### config.mk
export PLATFORM = ihp-sg13g2
export DESIGN_NAME = tone_meter
export DESIGN_NICKNAME = d
export VERILOG_FILES = /design/src/rtl/tone_meter_pkg.sv /design/src/rtl/seq_divider_u32.sv /design/src/rtl/tone_meter.sv
export SDC_FILE = /design/constraint.sdc
export NUM_CORES = 1
export LEC_CHECK = 0
export BUFFER_PORTS_ARGS = -buffer_cell sg13g2_buf_1
export CAP_MARGIN = 30
export CORE_ASPECT_RATIO = 0.6
export CORE_MARGIN = 30
export CORE_UTILIZATION = 57
export CTS_CLUSTER_DIAMETER = 120
export DETAILED_ROUTE_END_ITERATION = 16
export HOLD_SLACK_MARGIN = 0.05
export PLACE_DENSITY_LB_ADDON = 0.05
export SETUP_SLACK_MARGIN = 0.15
export SKIP_CTS_REPAIR_TIMING = 1
export SKIP_LAST_GASP = 1
export SLEW_MARGIN = 20
export SYNTH_ARGS = -nofsm -noshare
export SYNTH_HDL_FRONTEND = slang
export SYNTH_HIERARCHICAL = 1
export SYNTH_SLANG_ARGS = --single-unit
### constraint.sdc
create_clock -name clk -period 2.2 [get_ports clk]
set_clock_uncertainty 0.1 [all_clocks]
set_input_delay 0.44 -clock clk [delete_from_list [all_inputs] [get_ports clk]]
set_output_delay 0.44 -clock clk [all_outputs]
set_load 0.005 [all_outputs]
### src/rtl/tone_meter_pkg.sv
// Shared definitions for the tone meter: FSM states, output range and the
// default system clock shared with the tone player.
package tone_meter_pkg;

  typedef enum logic [1:0] {
    IDLE,
    MEASURE,
    DIVIDE
  } meter_state_t;

  localparam int unsigned     HZ_W           = 12;
  localparam logic [HZ_W-1:0] HZ_MAX         = 12'd4095;
  localparam int unsigned     DEFAULT_CLK_HZ = 100_000_000;

  function automatic logic [HZ_W-1:0] clamp_hz(input logic [31:0] q);
    return (q > 32'(HZ_MAX)) ? HZ_MAX : q[HZ_W-1:0];
  endfunction

  function automatic logic near_hz(input logic [HZ_W-1:0] a,
                                   input logic [HZ_W-1:0] b);
    logic [HZ_W-1:0] d;
    d = (a >= b) ? (a - b) : (b - a);
    return d <= HZ_W'(1);
  endfunction

endpackage

### src/rtl/seq_divider_u32.sv
// 32-bit unsigned restoring divider: one load cycle plus one quotient bit per
// clock (33 cycles per operation). A zero divisor yields an all-ones quotient.
module seq_divider_u32 (
  input  logic        clk,
  input  logic        rst_n,
  input  logic        start,
  input  logic [31:0] dividend,
  input  logic [31:0] divisor,
  output logic        busy,
  output logic        done,
  output logic [31:0] quotient
);

  logic [31:0] rem_q;
  logic [31:0] dvs_q;
  logic [5:0]  step_q;
  logic [32:0] shifted;
  logic [32:0] diff;
  logic        take;

  // The quotient register doubles as the dividend shift register.
  always_comb begin
    shifted = {rem_q, quotient[31]};
    diff    = shifted - {1'b0, dvs_q};
    take    = shifted >= {1'b0, dvs_q};
  end

  always_ff @(posedge clk or negedge rst_n) begin
    if (!rst_n) begin
      rem_q    <= '0;
      dvs_q    <= '0;
      step_q   <= '0;
      quotient <= '0;
      busy     <= 1'b0;
      done     <= 1'b0;
    end else begin
      done <= 1'b0;
      if (start) begin
        rem_q    <= '0;
        quotient <= dividend;
        dvs_q    <= divisor;
        step_q   <= 6'd32;
        busy     <= 1'b1;
      end else if (busy) begin
        rem_q    <= take ? diff[31:0] : shifted[31:0];
        quotient <= {quotient[30:0], take};
        step_q   <= step_q - 6'd1;
        if (step_q == 6'd1) begin
          busy <= 1'b0;
          done <= 1'b1;
        end
      end
    end
  end

endmodule

### src/rtl/tone_meter.sv
// Square-wave frequency meter: hz = CLK_HZ / (clk cycles between rising edges).
// Optional input deglitch filter enabled by defining TONE_DEGLITCH_EN.
module tone_meter
  import tone_meter_pkg::*;
#(
  parameter int unsigned CLK_HZ      = DEFAULT_CLK_HZ,
  parameter int unsigned TIMEOUT_CYC = 100_000_000,
  parameter int unsigned GLITCH_CYC  = 4
) (
  input  logic            clk,
  input  logic            rst_n,
  input  logic            tone_in,
  output logic [HZ_W-1:0] hz,
  output logic            hz_valid,
  output logic            locked
);

  logic         sync_meta;
  logic         sync_q;
  logic         rise;
  logic [31:0]  period_cnt;
  logic [31:0]  period_q;
  logic         timed_out;
  logic         div_start;
  logic         div_busy;
  logic         div_done;
  logic [31:0]  div_quotient;
  logic [HZ_W-1:0] new_hz;
  meter_state_t state;

  always_ff @(posedge clk or negedge rst_n) begin
    if (!rst_n) begin
      sync_meta <= 1'b0;
      sync_q    <= 1'b0;
    end else begin
      sync_meta <= tone_in;
      sync_q    <= sync_meta;
    end
  end

`ifdef TONE_DEGLITCH_EN
  localparam int unsigned GCW = $clog2(GLITCH_CYC + 1);

  logic [GCW-1:0] glitch_cnt;
  logic           filt;
  logic           filt_d;

  // Level follows sync_q only after GLITCH_CYC consecutive differing samples.
  always_ff @(posedge clk or negedge rst_n) begin
    if (!rst_n) begin
      glitch_cnt <= '0;
      filt       <= 1'b0;
      filt_d     <= 1'b0;
    end else begin
      filt_d <= filt;
      if (sync_q == filt) begin
        glitch_cnt <= '0;
      end else if (glitch_cnt == GCW'(GLITCH_CYC - 1)) begin
        filt       <= sync_q;
        glitch_cnt <= '0;
      end else begin
        glitch_cnt <= glitch_cnt + 1'b1;
      end
    end
  end

  assign rise = filt & ~filt_d;
`else
  logic sync_qq;

  always_ff @(posedge clk or negedge rst_n) begin
    if (!rst_n) sync_qq <= 1'b0;
    else        sync_qq <= sync_q;
  end

  assign rise = sync_q & ~sync_qq;

  // GLITCH_CYC is meaningful only when the filter is built in.
  if (GLITCH_CYC == 0) begin : g_no_filter
  end
`endif

  always_ff @(posedge clk or negedge rst_n) begin
    if (!rst_n)                        period_cnt <= '0;
    else if (rise)                     period_cnt <= 32'd1;
    else if (period_cnt < TIMEOUT_CYC) period_cnt <= period_cnt + 32'd1;
  end

  assign timed_out = period_cnt >= TIMEOUT_CYC;
  assign new_hz    = clamp_hz(div_quotient);

  seq_divider_u32 u_div (
    .clk      (clk),
    .rst_n    (rst_n),
    .start    (div_start),
    .dividend (32'(CLK_HZ)),
    .divisor  (period_q),
    .busy     (div_busy),
    .done     (div_done),
    .quotient (div_quotient)
  );

  // Timeout wins over a finishing division; a rise during DIVIDE only
  // restarts the period counter, so that period is dropped.
  always_ff @(posedge clk or negedge rst_n) begin
    if (!rst_n) begin
      state     <= IDLE;
      hz        <= '0;
      hz_valid  <= 1'b0;
      locked    <= 1'b0;
      period_q  <= '0;
      div_start <= 1'b0;
    end else begin
      hz_valid  <= 1'b0;
      div_start <= 1'b0;
      unique case (state)
        IDLE: begin
          if (rise) state <= MEASURE;
        end
        MEASURE: begin
          if (rise) begin
            if (!div_busy) begin
              period_q  <= period_cnt;
              div_start <= 1'b1;
              state     <= DIVIDE;
            end
          end else if (timed_out) begin
            hz       <= '0;
            locked   <= 1'b0;
            hz_valid <= (hz != '0);
            state    <= IDLE;
          end
        end
        DIVIDE: begin
          if (timed_out) begin
            hz       <= '0;
            locked   <= 1'b0;
            hz_valid <= (hz != '0);
            state    <= IDLE;
          end else if (div_done) begin
            hz       <= new_hz;
            hz_valid <= 1'b1;
            locked   <= (hz != '0) && near_hz(new_hz, hz);
            state    <= MEASURE;
          end
        end
        default: state <= IDLE;
      endcase
    end
  end

endmodule

### ihp-sg13g2_excerpts/config.mk
# Excerpt of ihp-sg13g2/config.mk
# The design's config.mk overrides what is set with ?=.
export DONT_USE_CELLS += \
sg13g2_lgcp_1 \
sg13g2_sighold \
sg13g2_slgcp_1 \
sg13g2_dfrbp_2
export MIN_ROUTING_LAYER    ?= Metal2
export MAX_ROUTING_LAYER    ?= Metal5
### ihp-sg13g2_excerpts/tech.lef
# Excerpt of ihp-sg13g2/lef/sg13g2_tech.lef
LAYER Metal2
  TYPE ROUTING ;
  DIRECTION VERTICAL ;
  PITCH 0.48 ;
  WIDTH 0.20 ;
END Metal2
LAYER Metal3
  TYPE ROUTING ;
  DIRECTION HORIZONTAL ;
  PITCH 0.42 ;
  WIDTH 0.20 ;
END Metal3
LAYER Metal4
  TYPE ROUTING ;
  DIRECTION VERTICAL ;
  PITCH 0.48 ;
  WIDTH 0.20 ;
END Metal4
LAYER Metal5
  TYPE ROUTING ;
  DIRECTION HORIZONTAL ;
  PITCH 0.42 ;
  WIDTH 0.20 ;
END Metal5
# Excerpt of ihp-sg13g2/lef/sg13g2_stdcell.lef
SITE CoreSite
  CLASS CORE ;
  SIZE 0.48 BY 3.78 ;
END CoreSite
### ihp-sg13g2_excerpts/setRC.tcl
# Excerpt of ihp-sg13g2/setRC.tcl
# kohm/um and pF/um, for estimates until the routed wires are extracted.
set_layer_rc -layer Metal2 -resistance 2.53519E-03 -capacitance 1.69121E-04
set_layer_rc -layer Metal3 -resistance 1.54329E-03 -capacitance 1.82832E-04
set_layer_rc -layer Metal4 -resistance 6.31424E-04 -capacitance 1.66454E-04
set_layer_rc -layer Metal5 -resistance 6.84051E-04 -capacitance 8.57431E-05
set_wire_rc -signal -resistance 2.07259E-03 -capacitance 1.73072E-04
set_wire_rc -clock -resistance 2.48603E-03 -capacitance 1.44812E-04
### ihp-sg13g2_excerpts/cells.lib
/* Parts of the Liberty data used for synthesis and timing (excerpt, values as in the source).
   Cells: for some kinds of gate, the type with the most instances after synthesis of the first run.
   It also covers part of the worst setup path after synthesis of the first run. Some of that path's
   arcs have their delay table, with only the index points near the path's slews and loads. Where
   several tables fit an arc's edges, the slowest sets its delay; tables that set no delay on this
   path are left out. Everything else is left out. */
/* ihp-sg13g2/lib/sg13g2_stdcell_typ_1p20V_25C.lib */
library (sg13g2_stdcell_typ_1p20V_25C) {
  delay_model : table_lookup;
  capacitive_load_unit (1,pf);
  leakage_power_unit : "1pW";
  time_unit : "1ns";
  voltage_unit : "1V";
  nom_temperature : 25;
  nom_voltage : 1.2;
  operating_conditions (sg13g2_stdcell_typ_1p20V_25C) {
    process : 1;
    temperature : 25;
    voltage : 1.2;
  }
  lu_table_template (TIMING_DELAY_7x7ds1) {
    variable_1 : input_net_transition;
    variable_2 : total_output_net_capacitance;
  }
  cell (sg13g2_a21oi_1) {
    area : 9.072;
    cell_leakage_power : 114.477;
    pin (Y) {
      direction : "output";
      function : "!((A1*A2)+B1)";
    }
    pin (A1) {
      direction : "input";
      capacitance : 0.00301392;
    }
    pin (A2) {
      direction : "input";
      capacitance : 0.00304949;
    }
    pin (B1) {
      direction : "input";
      capacitance : 0.00287829;
    }
  }
  cell (sg13g2_a221oi_1) {
    area : 14.5152;
    pin (Y) {
      direction : "output";
      function : "!((A1*A2)+(B1*B2)+C1)";
      timing () {
        related_pin : "B2";
        timing_sense : negative_unate;
        timing_type : combinational;
        when : "(A1 * !A2 * B1 * !C1)";
        cell_rise (TIMING_DELAY_7x7ds1) {
          index_1 ("0.0186, 0.0966");
          index_2 ("0.001, 0.0234, 0.039");
          values ( \
            "0.107336, 0.3069, 0.444153", \
            "0.136267, 0.33759, 0.475176" \
          );
        }
      }
    }
    pin (A1) {
      direction : "input";
      capacitance : 0.00296655;
    }
    pin (A2) {
      direction : "input";
      capacitance : 0.00300247;
    }
    pin (B1) {
      direction : "input";
      capacitance : 0.00292453;
    }
    pin (B2) {
      direction : "input";
      capacitance : 0.00302059;
    }
    pin (C1) {
      direction : "input";
      capacitance : 0.0028559;
    }
  }
  cell (sg13g2_buf_1) {
    area : 7.2576;
    cell_leakage_power : 110.317;
    pin (X) {
      direction : "output";
      function : "A";
    }
    pin (A) {
      direction : "input";
      capacitance : 0.00226339;
    }
  }
  cell (sg13g2_buf_4) {
    area : 14.5152;
    pin (X) {
      direction : "output";
      function : "A";
      timing () {
        related_pin : "A";
        timing_sense : positive_unate;
        timing_type : combinational;
        cell_fall (TIMING_DELAY_7x7ds1) {
          index_1 ("0.0186, 0.0966");
          index_2 ("0.001, 0.0936, 0.156");
          values ( \
            "0.0624446, 0.126646, 0.162059", \
            "0.0998451, 0.165055, 0.200625" \
          );
        }
      }
    }
    pin (A) {
      direction : "input";
      capacitance : 0.00370215;
    }
  }
  cell (sg13g2_dfrbpq_1) {
    area : 48.9888;
    cell_leakage_power : 510.516;
    pin (Q) {
      direction : "output";
      function : "IQ";
    }
    pin (CLK) {
      direction : "input";
      capacitance : 0.00276968;
    }
    pin (D) {
      direction : "input";
      capacitance : 0.00141962;
    }
    pin (RESET_B) {
      direction : "input";
      capacitance : 0.00508666;
    }
    ff (IQ,IQN) {
      clear : "RESET_B'";
      clocked_on : "CLK";
      next_state : "D";
    }
  }
  cell (sg13g2_nand2_1) {
    area : 7.2576;
    cell_leakage_power : 81.2456;
    pin (Y) {
      direction : "output";
      function : "!(A*B)";
    }
    pin (A) {
      direction : "input";
      capacitance : 0.00288593;
    }
    pin (B) {
      direction : "input";
      capacitance : 0.00297812;
    }
  }
  cell (sg13g2_nand4_1) {
    area : 10.8864;
    pin (Y) {
      direction : "output";
      function : "!(A*B*C*D)";
      timing () {
        related_pin : "C";
        timing_sense : negative_unate;
        timing_type : combinational;
        cell_fall (TIMING_DELAY_7x7ds1) {
          index_1 ("0.0966, 0.174, 0.3294");
          index_2 ("0.001, 0.0234");
          values ( \
            "0.10484, 0.287102", \
            "0.122763, 0.31317", \
            "0.149237, 0.359991" \
          );
        }
      }
    }
    pin (A) {
      direction : "input";
      capacitance : 0.00287103;
    }
    pin (B) {
      direction : "input";
      capacitance : 0.00301034;
    }
    pin (C) {
      direction : "input";
      capacitance : 0.00302907;
    }
    pin (D) {
      direction : "input";
      capacitance : 0.00299934;
    }
  }
  cell (sg13g2_o21ai_1) {
    area : 9.072;
    cell_leakage_power : 126.64;
    pin (Y) {
      direction : "output";
      function : "!((A1+A2)*B1)";
    }
    pin (A1) {
      direction : "input";
      capacitance : 0.00337155;
    }
    pin (A2) {
      direction : "input";
      capacitance : 0.0033406;
    }
    pin (B1) {
      direction : "input";
      capacitance : 0.00320963;
    }
  }
  cell (sg13g2_xnor2_1) {
    area : 14.5152;
    pin (Y) {
      direction : "output";
      function : "!(A^B)";
      timing () {
        related_pin : "B";
        timing_sense : positive_unate;
        timing_type : combinational;
        when : "A";
        cell_fall (TIMING_DELAY_7x7ds1) {
          index_1 ("0.0186, 0.0966");
          index_2 ("0.001, 0.0234, 0.039");
          values ( \
            "0.0719399, 0.16319, 0.226812", \
            "0.103958, 0.197621, 0.261463" \
          );
        }
      }
    }
    pin (A) {
      direction : "input";
      capacitance : 0.00562179;
    }
    pin (B) {
      direction : "input";
      capacitance : 0.00508831;
    }
  }
}
Cells and area after synthesis of the first run, for the excerpt's cell types
{"cell_type": "dfrbpq_1", "n": 188, "total_area_um2": 9209.9}
{"cell_type": "o21ai_1", "n": 157, "total_area_um2": 1424.3}
{"cell_type": "nand2_1", "n": 138, "total_area_um2": 1001.5}
{"cell_type": "a21oi_1", "n": 108, "total_area_um2": 979.8}
{"cell_type": "buf_1", "n": 101, "total_area_um2": 733.0}
{"cell_type": "xnor2_1", "n": 54, "total_area_um2": 783.8}
{"cell_type": "a221oi_1", "n": 33, "total_area_um2": 479.0}
{"cell_type": "nand4_1", "n": 19, "total_area_um2": 206.8}
{"cell_type": "buf_4", "n": 5, "total_area_um2": 72.6}
{"cell_type": "other types (32)", "n": 710, "total_area_um2": 7469.3}
{"cell_type": "total", "n": 1513, "total_area_um2": 22360.1}

Worst setup path after synthesis of the first run, arc by arc
Ideal clock, no wire load.
{"block": "synth_path_start", "kind": "register -> register", "launch_clock_arrival_ns": 0.0000}
{"cell_type": "dfrbpq_1", "pins": "CLK to Q", "edges": "rise to fall", "input_slew_ns": 0.0000, "fanout": 4, "load_cap_pF": 0.0164, "arc_delay_ns": 0.1831}
{"cell_type": "nand2b_2", "pins": "A_N to Y", "edges": "fall to fall", "input_slew_ns": 0.0588, "fanout": 4, "load_cap_pF": 0.0142, "arc_delay_ns": 0.1339}
{"cell_type": "a221oi_1", "pins": "B2 to Y", "edges": "fall to rise", "input_slew_ns": 0.0588, "fanout": 1, "load_cap_pF": 0.0029, "arc_delay_ns": 0.1394}
{"cell_type": "a221oi_1", "pins": "B1 to Y", "edges": "rise to fall", "input_slew_ns": 0.1079, "fanout": 1, "load_cap_pF": 0.0036, "arc_delay_ns": 0.0924}
{"cell_type": "buf_4", "pins": "A to X", "edges": "fall to fall", "input_slew_ns": 0.0767, "fanout": 5, "load_cap_pF": 0.0156, "arc_delay_ns": 0.1005}
{"cell_type": "o21ai_1", "pins": "A1 to Y", "edges": "fall to rise", "input_slew_ns": 0.0289, "fanout": 2, "load_cap_pF": 0.0061, "arc_delay_ns": 0.1062}
{"cell_type": "nand4_1", "pins": "C to Y", "edges": "rise to fall", "input_slew_ns": 0.0978, "fanout": 1, "load_cap_pF": 0.0036, "arc_delay_ns": 0.1258}
{"cell_type": "buf_4", "pins": "A to X", "edges": "fall to fall", "input_slew_ns": 0.0824, "fanout": 5, "load_cap_pF": 0.0148, "arc_delay_ns": 0.1028}
{"cell_type": "a221oi_1", "pins": "B1 to Y", "edges": "fall to rise", "input_slew_ns": 0.0286, "fanout": 3, "load_cap_pF": 0.0138, "arc_delay_ns": 0.2143}
{"cell_type": "a21oi_2", "pins": "A1 to Y", "edges": "rise to fall", "input_slew_ns": 0.2408, "fanout": 2, "load_cap_pF": 0.0080, "arc_delay_ns": 0.1131}
{"cell_type": "a221oi_1", "pins": "B1 to Y", "edges": "fall to rise", "input_slew_ns": 0.0785, "fanout": 2, "load_cap_pF": 0.0145, "arc_delay_ns": 0.2380}
{"cell_type": "buf_8", "pins": "A to X", "edges": "rise to rise", "input_slew_ns": 0.2471, "fanout": 10, "load_cap_pF": 0.0358, "arc_delay_ns": 0.1496}
{"cell_type": "buf_8", "pins": "A to X", "edges": "rise to rise", "input_slew_ns": 0.0412, "fanout": 10, "load_cap_pF": 0.0300, "arc_delay_ns": 0.0782}
{"cell_type": "a221oi_1", "pins": "C1 to Y", "edges": "rise to fall", "input_slew_ns": 0.0293, "fanout": 1, "load_cap_pF": 0.0051, "arc_delay_ns": 0.0385}
{"cell_type": "xnor2_1", "pins": "B to Y", "edges": "fall to fall", "input_slew_ns": 0.0801, "fanout": 1, "load_cap_pF": 0.0030, "arc_delay_ns": 0.1055}
{"cell_type": "a21oi_1", "pins": "A2 to Y", "edges": "fall to rise", "input_slew_ns": 0.0430, "fanout": 1, "load_cap_pF": 0.0014, "arc_delay_ns": 0.0662}
{"block": "synth_path_end", "t_arrival_ns": 1.9875, "t_required_ns": 1.9763, "slack_ns": -0.0112}

==> results of run 1 <==
[metrics by stage]
stage | area (sq um) | utilization [%] | worst slack [ns]
2_1_floorplan | 22700 | - | 0.00755
3_3_place_gp | 24600 | 63.8 | -0.224
5_1_grt | 26700 | 69.1 | -0.468
6_report | 26700 | 69.1 | -0.339
3_5_place_dp | 24600 | 63.8 | -0.264
4_1_cts | 26100 | 67.7 | -0.298
[sequential cells by signal, summed over array words and instances, names as in the netlist, 2 cells and up]
name	cells
u_div/step_q	6
hz	12
u_div/rem_q	32
state	2
period_q	32
u_div/dvs_q	32
period_cnt	32
u_div/quotient	32
[how the worst min path moves through the flow]
stage                         start        end  slack (ns)  depth (start not counted)
after floorplan           sync_meta     sync_q        0.08                          0
after global placement    sync_meta     sync_q        0.09                          0
after detailed placement  sync_meta     sync_q        0.09                          0
after CTS                   tone_in  sync_meta        0.02                          1
final                     sync_meta     sync_q        0.10                          0
after global routing      sync_meta     sync_q        0.10                          0
[final cells by class]
cell class,instances,share of cell area [%]
Multi-Input combinational cell,1140,44.7
Sequential cell,188,34.5
Timing Repair Buffer,430,13.0
Clock buffer,49,5.64
Inverter,53,1.09
Tie cell,32,0.871
Clock inverter,4,0.0816
[power by group]
| group | total, W | internal [W] | switching, W |
|---|---|---|---|
| Combinational | 0.00469 | 0.00203 | 0.00266 |
| Clock | 0.00324 | 0.00216 | 0.00108 |
| Sequential | 0.00621 | 0.00572 | 0.000491 |
[cells in the final DEF, fill, tap and decap left out, types with 4 or more instances in the layout]
cell | synthesis | layout
nand3b_1 | 12 | 12
nand3_1 | 73 | 73
a22oi_1 | 16 | 16
nand4_1 | 19 | 19
nand2_1 | 138 | 138
nor3_2 | 0 | 17
tiehi | 1 | 12
o21ai_1 | 157 | 157
nor2_1 | 93 | 92
nor2b_1 | 34 | 33
xnor2_1 | 54 | 54
a21oi_1 | 108 | 103
inv_1 | 52 | 56
nor4_2 | 8 | 14
or3_1 | 4 | 4
buf_16 | 0 | 17
xor2_1 | 37 | 37
tielo | 1 | 20
mux2_1 | 65 | 64
or4_1 | 6 | 6
dfrbpq_1 | 188 | 187
buf_4 | 5 | 9
or2_1 | 12 | 12
nand2b_1 | 62 | 61
and4_1 | 5 | 5
buf_2 | 15 | 35
nor3_1 | 76 | 59
a21o_1 | 33 | 33
a21oi_2 | 2 | 7
nor4_1 | 22 | 16
and2_1 | 54 | 52
buf_1 | 101 | 373
buf_8 | 8 | 44
and3_1 | 10 | 10
a221oi_1 | 33 | 33
[kinds of logic after synthesis]
| logic type | Yosys count |
|---|---|
| AO/OA/AOI/OAI | 349 |
| other | 2 |
| AND/OR/NAND/NOR | 635 |
| multiplexers | 65 |
| flip-flops | 188 |
| buffers and inverters | 183 |
| XOR/XNOR | 91 |
[routing by layer]
layer | wire length [um] | GRT usage [%]
Metal2 | 20800 | 18.2
Metal3 | 27100 | 19.7
Metal4 | 1340 | 0.0701
Metal5 | 168 | 0.0460
==> results.sh, run 1 <==
export IMPL_outcome="complete, but fails checks"
export IMPL_failed_checks="fanout limit, setup timing"
export IMPL_setup_tns_ns=-4.94
export IMPL_antenna_cells=0
export IMPL_synth_compound_area_share_pct=15.7
export IMPL_cp_cell_sequence="nor4_2, buf_2, and2_2, buf_1, a21oi_1, nor4_2, nand2b_2, buf_1, buf_1, a21oi_1, a22oi_1, or2_1, nand4_1, nor4_2, a21o_1"
export IMPL_yosysMostFrequentCell="dfrbpq_1"
export IMPL_setup_viol=33
export IMPL_cts_tree="built"
export IMPL_die_x_um=316
export IMPL_num_rows=40
export IMPL_fillers=1885
export IMPL_synthTopCellsByCount="188 x dfrbpq_1, 157 x o21ai_1, 138 x nand2_1"
export IMPL_first_pass_iters=5
export IMPL_critPathBufInv=4
export IMPL_syn_area_sq_um=22400
export IMPL_overflow=0
export IMPL_synthMuxAreaShare_pct=5.27
export IMPL_maxCapViolCount=0
export IMPL_yosysSeqAreaShare_pct=41.2
export IMPL_endpoint="locked"
export IMPL_fin_cells=1896
export IMPL_synth_xor_area_share_pct=5.91
export IMPL_synth_flop_cell="dfrbpq_1"
export IMPL_grt_setup_unrepaired="true"
export IMPL_power_total_w=0.0141
export IMPL_multi_input_area_sq_um=11900
export IMPL_synth_comb_area_leader="simple AND/OR/NAND/NOR gates"
export IMPL_path_depth=15
export IMPL_required_ns=2.36
export IMPL_port_buffers=16
export IMPL_numCtsBuffers=49
export IMPL_cp_arrival_ns=2.70
export IMPL_h_tree_depth=5
export IMPL_drt_total_wl_mm=49.4
export IMPL_worstSkewPairLatency_ns=0.38
export IMPL_drt_initial_drc_count=650
export IMPL_leakage_nw=904
export IMPL_power_density_nw_per_um2=530
export IMPL_drc=0
export IMPL_routabilityCongestion=0.569
export IMPL_synth_area_leaders="dfrbpq_1 41%, o21ai_1 6.4%, mux2_1 5.3%, nand2_1 4.5%, a21oi_1 4.4%"
export IMPL_grt_pass1_wl_mm=76.9
export IMPL_start_util_pct=57.9
export IMPL_cts_path_max_buffers=3
export IMPL_antenna_found_initial=0
export IMPL_dp_hpwl_mm=38.8
export IMPL_cp_max_fo=5
export IMPL_yosys_area_top_type_share_pct=41.2
export IMPL_ir_drop_mv=9.52
export IMPL_cts_root_buf="buf_8"
export IMPL_hold_class="reg -> reg"
export IMPL_finalHoldViolations=0
export IMPL_tightestPinTransition_ns=0.346
export IMPL_critPathMaxStageDelay_ns=0.24
export IMPL_via_count=11900
export IMPL_clk_pin_slew_ns=0.03
export IMPL_nets=1897
export IMPL_reg2reg_slack_ns=-0.34
export IMPL_tap_cells=0
export IMPL_synth_seq_cells=188
export IMPL_design_portCount=17
export IMPL_yosysTopAreaCell="dfrbpq_1"
export IMPL_drv_fanout=1
export IMPL_synth_cells=1513
export IMPL_critPathLaunch="u_div/quotient[28]"
export IMPL_place_inst=1818
export IMPL_grt_usage_pct=9.56
export IMPL_cts_sinks=188
export IMPL_ys_warn_count=4
export IMPL_viasPerCell=6.25
export IMPL_wire_per_inst_um=26.1
export IMPL_synth_simple_area_share_pct=25.5
export IMPL_grt_pass1_vias=12200
export IMPL_worstSetupPathType="reg -> reg"
export IMPL_ant_nets=0
export IMPL_end_kind="flip-flop"
export IMPL_avgSynthCellArea_sq_um=14.8
export IMPL_seqCellArea_sq_um=9210
export IMPL_synthToLayoutAreaGrowth_pct=19.3
export IMPL_timing_hold_ws_ns=0.104
export IMPL_die_area_sq_um=67400
export IMPL_fin_ws_ns=-0.339
export IMPL_ys_types=41
export IMPL_max_freq_mhz=394
export IMPL_cp_start_kind="flip-flop"
export IMPL_core_area_sq_um=38600
export IMPL_grt_max_degree=17
export IMPL_slew_headroom_pct=86.2
export IMPL_layout_min_cycle_time_ns=2.54
export IMPL_reg2reg_depth=15
export IMPL_rr_startpoint="u_div/quotient[28]"
export IMPL_slew_violations=0
export IMPL_crit_slowest_cell="nor4_2"
export IMPL_rr_endpoint="locked"
export IMPL_period_share_pct=115
export IMPL_drive_gt1_share_pct=8.33
export IMPL_critPathTopFamily="simple AND/OR/NAND/NOR gates"
export IMPL_die_y_um=213
Note: power is estimated with default switching activity, not from simulation.
==> run 2, diff against run 1 <==
CORE_ASPECT_RATIO = 0.5   (was 0.6)
SYNTH_HIERARCHICAL = unset   (was 1)
==> results.sh, run 2 <==
export IMPL_crit_top_cell="buf_2"
export IMPL_design_portCount=17
export IMPL_yosysSeqAreaShare_pct=45.1
export IMPL_ys_warn_count=1
export IMPL_cp_start_kind="flip-flop"
export IMPL_synth_seq_cells=188
export IMPL_synth_cells=1317
export IMPL_dp_hpwl_mm=29.4
export IMPL_yosysTopAreaCell="dfrbpq_1"
export IMPL_fin_cells=1645
export IMPL_yosysMostFrequentCell="dfrbpq_1"
export IMPL_fillers=1697
export IMPL_via_count=10100
export IMPL_crit_slowest_cell="and3_2"
export IMPL_combPwrFrac_pct=26.7
export IMPL_multi_input_area_sq_um=10300
export IMPL_setup_tns_ns=-8.41
export IMPL_required_ns=2.35
export IMPL_ir_drop_mv=10.0
export IMPL_cts_tree="built"
export IMPL_synthTopCellsByCount="188 x dfrbpq_1, 139 x nand2_1, 114 x o21ai_1"
export IMPL_drt_total_wl_mm=39.1
export IMPL_cts_sinks=188
export IMPL_period_share_pct=114
export IMPL_p_clk_share_pct=25.5
export IMPL_synth_flop_cell="dfrbpq_1"
export IMPL_routabilityCongestion=0.497
export IMPL_synth_area_leaders="dfrbpq_1 45%, mux2_1 6.0%, o21ai_1 5.1%, nand2_1 4.9%, a21oi_1 4.5%"
export IMPL_core_area_sq_um=35400
export IMPL_layout_commonest_cell="buf_1"
export IMPL_grt_max_degree=17
export IMPL_die_x_um=328
export IMPL_hold_class="reg -> reg"
export IMPL_internal_power_w=0.00945
export IMPL_rr_endpoint="locked"
export IMPL_layout_min_cycle_time_ns=2.51
export IMPL_max_freq_mhz=398
export IMPL_reg2reg_depth=17
export IMPL_grt_pass1_vias=10000
export IMPL_hold_depth=0
export IMPL_grt_setup_unrepaired="true"
export IMPL_numCtsBuffers=49
export IMPL_viasPerCell=6.14
export IMPL_power_total_w=0.0129
export IMPL_failed_checks="fanout limit, setup timing"
export IMPL_drv_fanout=1
export IMPL_power_switching_w=0.00343
export IMPL_place_inst=1569
export IMPL_finalHoldViolations=0
export IMPL_die_area_sq_um=63500
export IMPL_ant_nets=0
export IMPL_port_buffers=16
export IMPL_fin_ws_ns=-0.313
export IMPL_seqCellArea_sq_um=9220
export IMPL_cp_arrival_ns=2.66
export IMPL_die_y_um=194
export IMPL_p_seq_share_pct=47.8
export IMPL_ys_types=34
export IMPL_synthToLayoutAreaGrowth_pct=19.8
export IMPL_drt_initial_drc_count=464
export IMPL_tightestPinTransition_ns=0.346
export IMPL_holdPathEnd="sync_q"
export IMPL_wire_per_inst_um=23.8
export IMPL_num_rows=35
export IMPL_overflow=0
export IMPL_critPathLaunch="u_div.quotient[15]"
export IMPL_final_cell_mix="316 x buf_1, 183 x dfrbpq_1, 134 x nand2_1, 114 x o21ai_1, 94 x nor2_1"
export IMPL_worstSkewPairLatency_ns=0.38
export IMPL_cts_path_max_buffers=3
export IMPL_end_kind="flip-flop"
export IMPL_rr_startpoint="u_div.quotient[15]"
export IMPL_critPathBufInv=4
export IMPL_power_density_nw_per_um2=527
export IMPL_slew_headroom_pct=86.2
export IMPL_tap_cells=0
export IMPL_first_pass_iters=5
export IMPL_antenna_cells=0
export IMPL_reg2reg_slack_ns=-0.31
export IMPL_outcome="complete, but fails checks"
export IMPL_cp_cell_sequence="nor4_2, and3_2, buf_2, nand2_1, buf_2, a21oi_1, nor2_1, o21ai_1, nor4_2, nor2_2, buf_2, buf_2, mux2_1, a22oi_1, xnor2_1, nand4_1, o21ai_1"
export IMPL_power_share_switching_pct=26.6
export IMPL_drc=0
export IMPL_setup_viol=34
export IMPL_maxCapViolCount=0
export IMPL_critPathMaxStageDelay_ns=0.21
export IMPL_syn_area_sq_um=20400
export IMPL_cts_root_buf="buf_8"
export IMPL_worstSetupPathType="reg -> reg"
export IMPL_avgSynthCellArea_sq_um=15.5
export IMPL_critPathTopFamily="simple AND/OR/NAND/NOR gates"
export IMPL_drive_gt1_share_pct=10.8
export IMPL_clk_pin_slew_ns=0.03
export IMPL_start_util_pct=57.7
export IMPL_leakage_nw=836
export IMPL_cp_max_fo=8
export IMPL_syn_nets=1320
export IMPL_antenna_found_initial=0
export IMPL_slew_violations=0
export IMPL_min_from="sync_meta"
export IMPL_grt_pass1_wl_mm=62.2
export IMPL_grt_usage_pct=7.99
export IMPL_timing_hold_ws_ns=0.102
export IMPL_h_tree_depth=5
export IMPL_yosys_area_top_type_share_pct=45.1
export IMPL_nets=1645
==> run 2: cell count changes in the layout (fill, tap and decap cells not counted), moves of 13 or more <==
cell | before | now
buf_1 | 373 | 316
a21o_1 | 33 | 12
nand2_2 | 2 | 30
and2_1 | 52 | 25
nand2b_1 | 61 | 46
a221oi_1 | 33 | 20
nor3_1 | 59 | 29
o21ai_1 | 157 | 114
nand3_1 | 73 | 43
tielo | 20 | 0
==> run 2: area by class of cell <==
cell class,instances,area share (%)
Timing Repair Buffer,374,12.8
Sequential cell,188,37.7
Multi-Input combinational cell,975,42.0
Inverter,54,1.20
Clock buffer,50,6.18
Clock inverter,4,0.0890
==> run 2: worst max-delay path by stage <==
| stage | end | slack (ns) | cells past startpoint |
|---|---|---|---|
| floorplan | u_div.rem_q[29] | -0.09 | 15 |
| global placement | locked | -0.28 | 17 |
| detailed placement | u_div.rem_q[25] | -0.35 | 15 |
| CTS | locked | -0.37 | 17 |
| global route | u_div.rem_q[20] | -0.52 | 17 |
| finish | locked | -0.31 | 17 |
==> run 2: cell families after synthesis <==
kind of cell              Yosys count  synth area share, %
AOI/OAI and AO/OA                 270                 13.0
and+or+nand+nor                   533                 22.9
buffers and inverters             154                 5.61
DFF                               188                 45.1
muxes                              67                 5.95
xor gates and xnor gates          105                 7.46
==> run 2: power by group through the flow <==
stage                     Clock [W]  Sequential, W  Combinational [W]
after floorplan                   0        0.00605            0.00238
after global placement            0        0.00617            0.00325
after detailed placement          0        0.00619            0.00333
after CTS                   0.00333        0.00616            0.00336
after global routing        0.00347        0.00623            0.00380
final                       0.00328        0.00616            0.00344
==> run 2: through the flow <==
stage / util (%) / cell area, sq um / setup slack [ns]
floorplan: - / 20500 / -0.0882
finish: 69.2 / 24500 / -0.313
global route: 69.2 / 24500 / -0.522
CTS: 67.5 / 23900 / -0.373
detailed placement: 63.2 / 22400 / -0.355
global placement: 63.2 / 22400 / -0.281
==> run 2: layer usage <==
| metal | wire length (um) | track usage (%) |
|---|---|---|
| Metal2 | 20100 | 19.2 |
| Metal3 | 17700 | 13.2 |
| Metal4 | 1360 | 0.192 |
| Metal5 | 7 | 0 |
==> run 3, diff against run 2 <==
REMOVE_ABC_BUFFERS = 1   (was unset)
==> results.sh, run 3 (synthesis results as in run 2) <==
export IMPL_grt_setup_unrepaired="true"
export IMPL_ir_drop_mv=14.4
export IMPL_tap_cells=0
export IMPL_numCtsBuffers=49
export IMPL_power_share_switching_pct=26.5
export IMPL_setup_tns_ns=-7.63
export IMPL_drc=0
export IMPL_reg2reg_depth=15
export IMPL_antenna_cells=0
export IMPL_leakage_nw=829
export IMPL_viasPerCell=6.14
export IMPL_grt_pass1_wl_mm=62.5
export IMPL_cp_start_kind="flip-flop"
export IMPL_layout_commonest_cell="buf_1"
export IMPL_hold_depth=0
export IMPL_ant_nets=0
export IMPL_worstSkewPairLatency_ns=0.37
export IMPL_hold_class="reg -> reg"
export IMPL_die_y_um=194
export IMPL_cts_path_max_buffers=3
export IMPL_drt_total_wl_mm=39.2
export IMPL_drv_fanout=1
export IMPL_via_count=10300
export IMPL_design_portCount=17
export IMPL_port_buffers=16
export IMPL_slew_headroom_pct=86.2
export IMPL_routabilityCongestion=0.488
export IMPL_h_tree_depth=5
export IMPL_core_area_sq_um=35400
export IMPL_layout_min_cycle_time_ns=2.52
export IMPL_required_ns=2.34
export IMPL_power_density_nw_per_um2=527
export IMPL_fin_util_pct=69.4
export IMPL_cts_sinks=188
export IMPL_die_x_um=328
export IMPL_grt_usage_pct=8.00
export IMPL_max_freq_mhz=396
export IMPL_die_area_sq_um=63500
export IMPL_worstSetupPathType="reg -> reg"
export IMPL_cts_root_buf="buf_8"
export IMPL_finalHoldViolations=0
export IMPL_fin_ws_ns=-0.323
export IMPL_cts_tree="built"
export IMPL_tightestPinTransition_ns=0.346
export IMPL_nets=1671
export IMPL_cp_arrival_ns=2.66
export IMPL_grt_max_degree=17
export IMPL_end_kind="flip-flop"
export IMPL_cp_max_fo=8
export IMPL_failed_checks="fanout limit, setup timing"
export IMPL_dp_hpwl_mm=29.4
export IMPL_combPwrFrac_pct=27.3
export IMPL_first_pass_iters=5
export IMPL_synthToLayoutAreaGrowth_pct=20.1
export IMPL_drive_gt1_share_pct=8.92
export IMPL_p_seq_share_pct=47.6
export IMPL_grt_pass1_vias=10200
export IMPL_p_clk_share_pct=25.1
export IMPL_maxCapViolCount=0
export IMPL_internal_power_w=0.00950
export IMPL_slew_violations=0
export IMPL_start_util_pct=57.7
export IMPL_wire_per_inst_um=23.4
export IMPL_power_switching_w=0.00343
export IMPL_final_cell_mix="355 x buf_1, 186 x dfrbpq_1, 137 x nand2_1, 114 x o21ai_1, 98 x a21oi_1"
export IMPL_setup_viol=34
export IMPL_antenna_found_initial=0
export IMPL_num_rows=35
export IMPL_overflow=0
export IMPL_timing_hold_ws_ns=0.0992
export IMPL_period_share_pct=115
export IMPL_outcome="complete, but fails checks"
export IMPL_drt_initial_drc_count=531
export IMPL_clk_pin_slew_ns=0.03
export IMPL_dpl_worst_slack_ns=-0.502
[run 3: changes by cell type in the layout (fill, tap and decap cells not counted), moves of 3 or more]
| cell | change |
|---|---|
| buf_8 | -8 |
| nand2_2 | -3 |
| a21oi_2 | -5 |
| buf_1 | +39 |
| nand2_1 | +3 |
| dfrbpq_1 | +3 |
| a21oi_1 | +5 |
| buf_2 | -10 |
| dfrbpq_2 | -3 |
[run 3: critical path: stages (launching register included)]
cell and delay (ns):
dfrbpq_1 0.18, nor4_1 0.19, buf_1 0.11, and3_1 0.15
buf_4 0.13, nand2_2 0.11, buf_2 0.13, nor3_1 0.14
a21oi_2 0.11, nor4_1 0.14, nor3_1 0.09, mux2_1 0.14
a221oi_1 0.18, mux2_1 0.20, or4_1 0.21, o21ai_1 0.09
[run 3: power by group through the flow]
| stage | logic, W | registers, W | clock network, W |
|---|---|---|---|
| floorplan | 0.00194 | 0.00634 | 0 |
| global placement | 0.00332 | 0.00615 | 0 |
| detailed placement | 0.00343 | 0.00617 | 0 |
| CTS | 0.00344 | 0.00614 | 0.00328 |
| global route | 0.00394 | 0.00621 | 0.00343 |
| finish | 0.00353 | 0.00615 | 0.00325 |
[run 3: path summary, 6_finish.rpt]
path	from	endpoint	slack, ns
min	sync_meta	sync_q	0.1
min reg2reg	sync_meta	sync_q	0.1
min in group asynchronous	rst_n	period_cnt[8]	0.45
max	u_div.quotient[14]	locked	-0.32
max reg2reg	u_div.quotient[14]	locked	-0.32
max in group asynchronous	rst_n	u_div.rem_q[21]	1.07
[run 3: area by class of cell]
| class | instances | area (sq um) |
|---|---|---|
| multi-input combinational | 975 | 10200 |
| clock inverter | 4 | 21.8 |
| inverter | 54 | 294 |
| fill | 1692 | 10800 |
| timing repair buffer | 400 | 3260 |
| clock buffer | 49 | 1500 |
| sequential | 188 | 9210 |
[run 3: routing by layer]
metal,routed length (um),vias up,global-route usage [%]
Metal2,20700,4686,19.6
Metal5,0,-,0
Metal4,1180,0,0.0137
Metal1,-,5353,-
Metal3,17200,215,13.1
[run 3: metrics by stage]
stage	power [W]	cells	cell area, sq um
detailed placement	0.00960	1591	22500
floorplan	0.00828	1217	19600
global route	0.0136	1670	24500
global placement	0.00948	1591	22500
CTS	0.0129	1644	24000
finish	0.0129	1670	24500
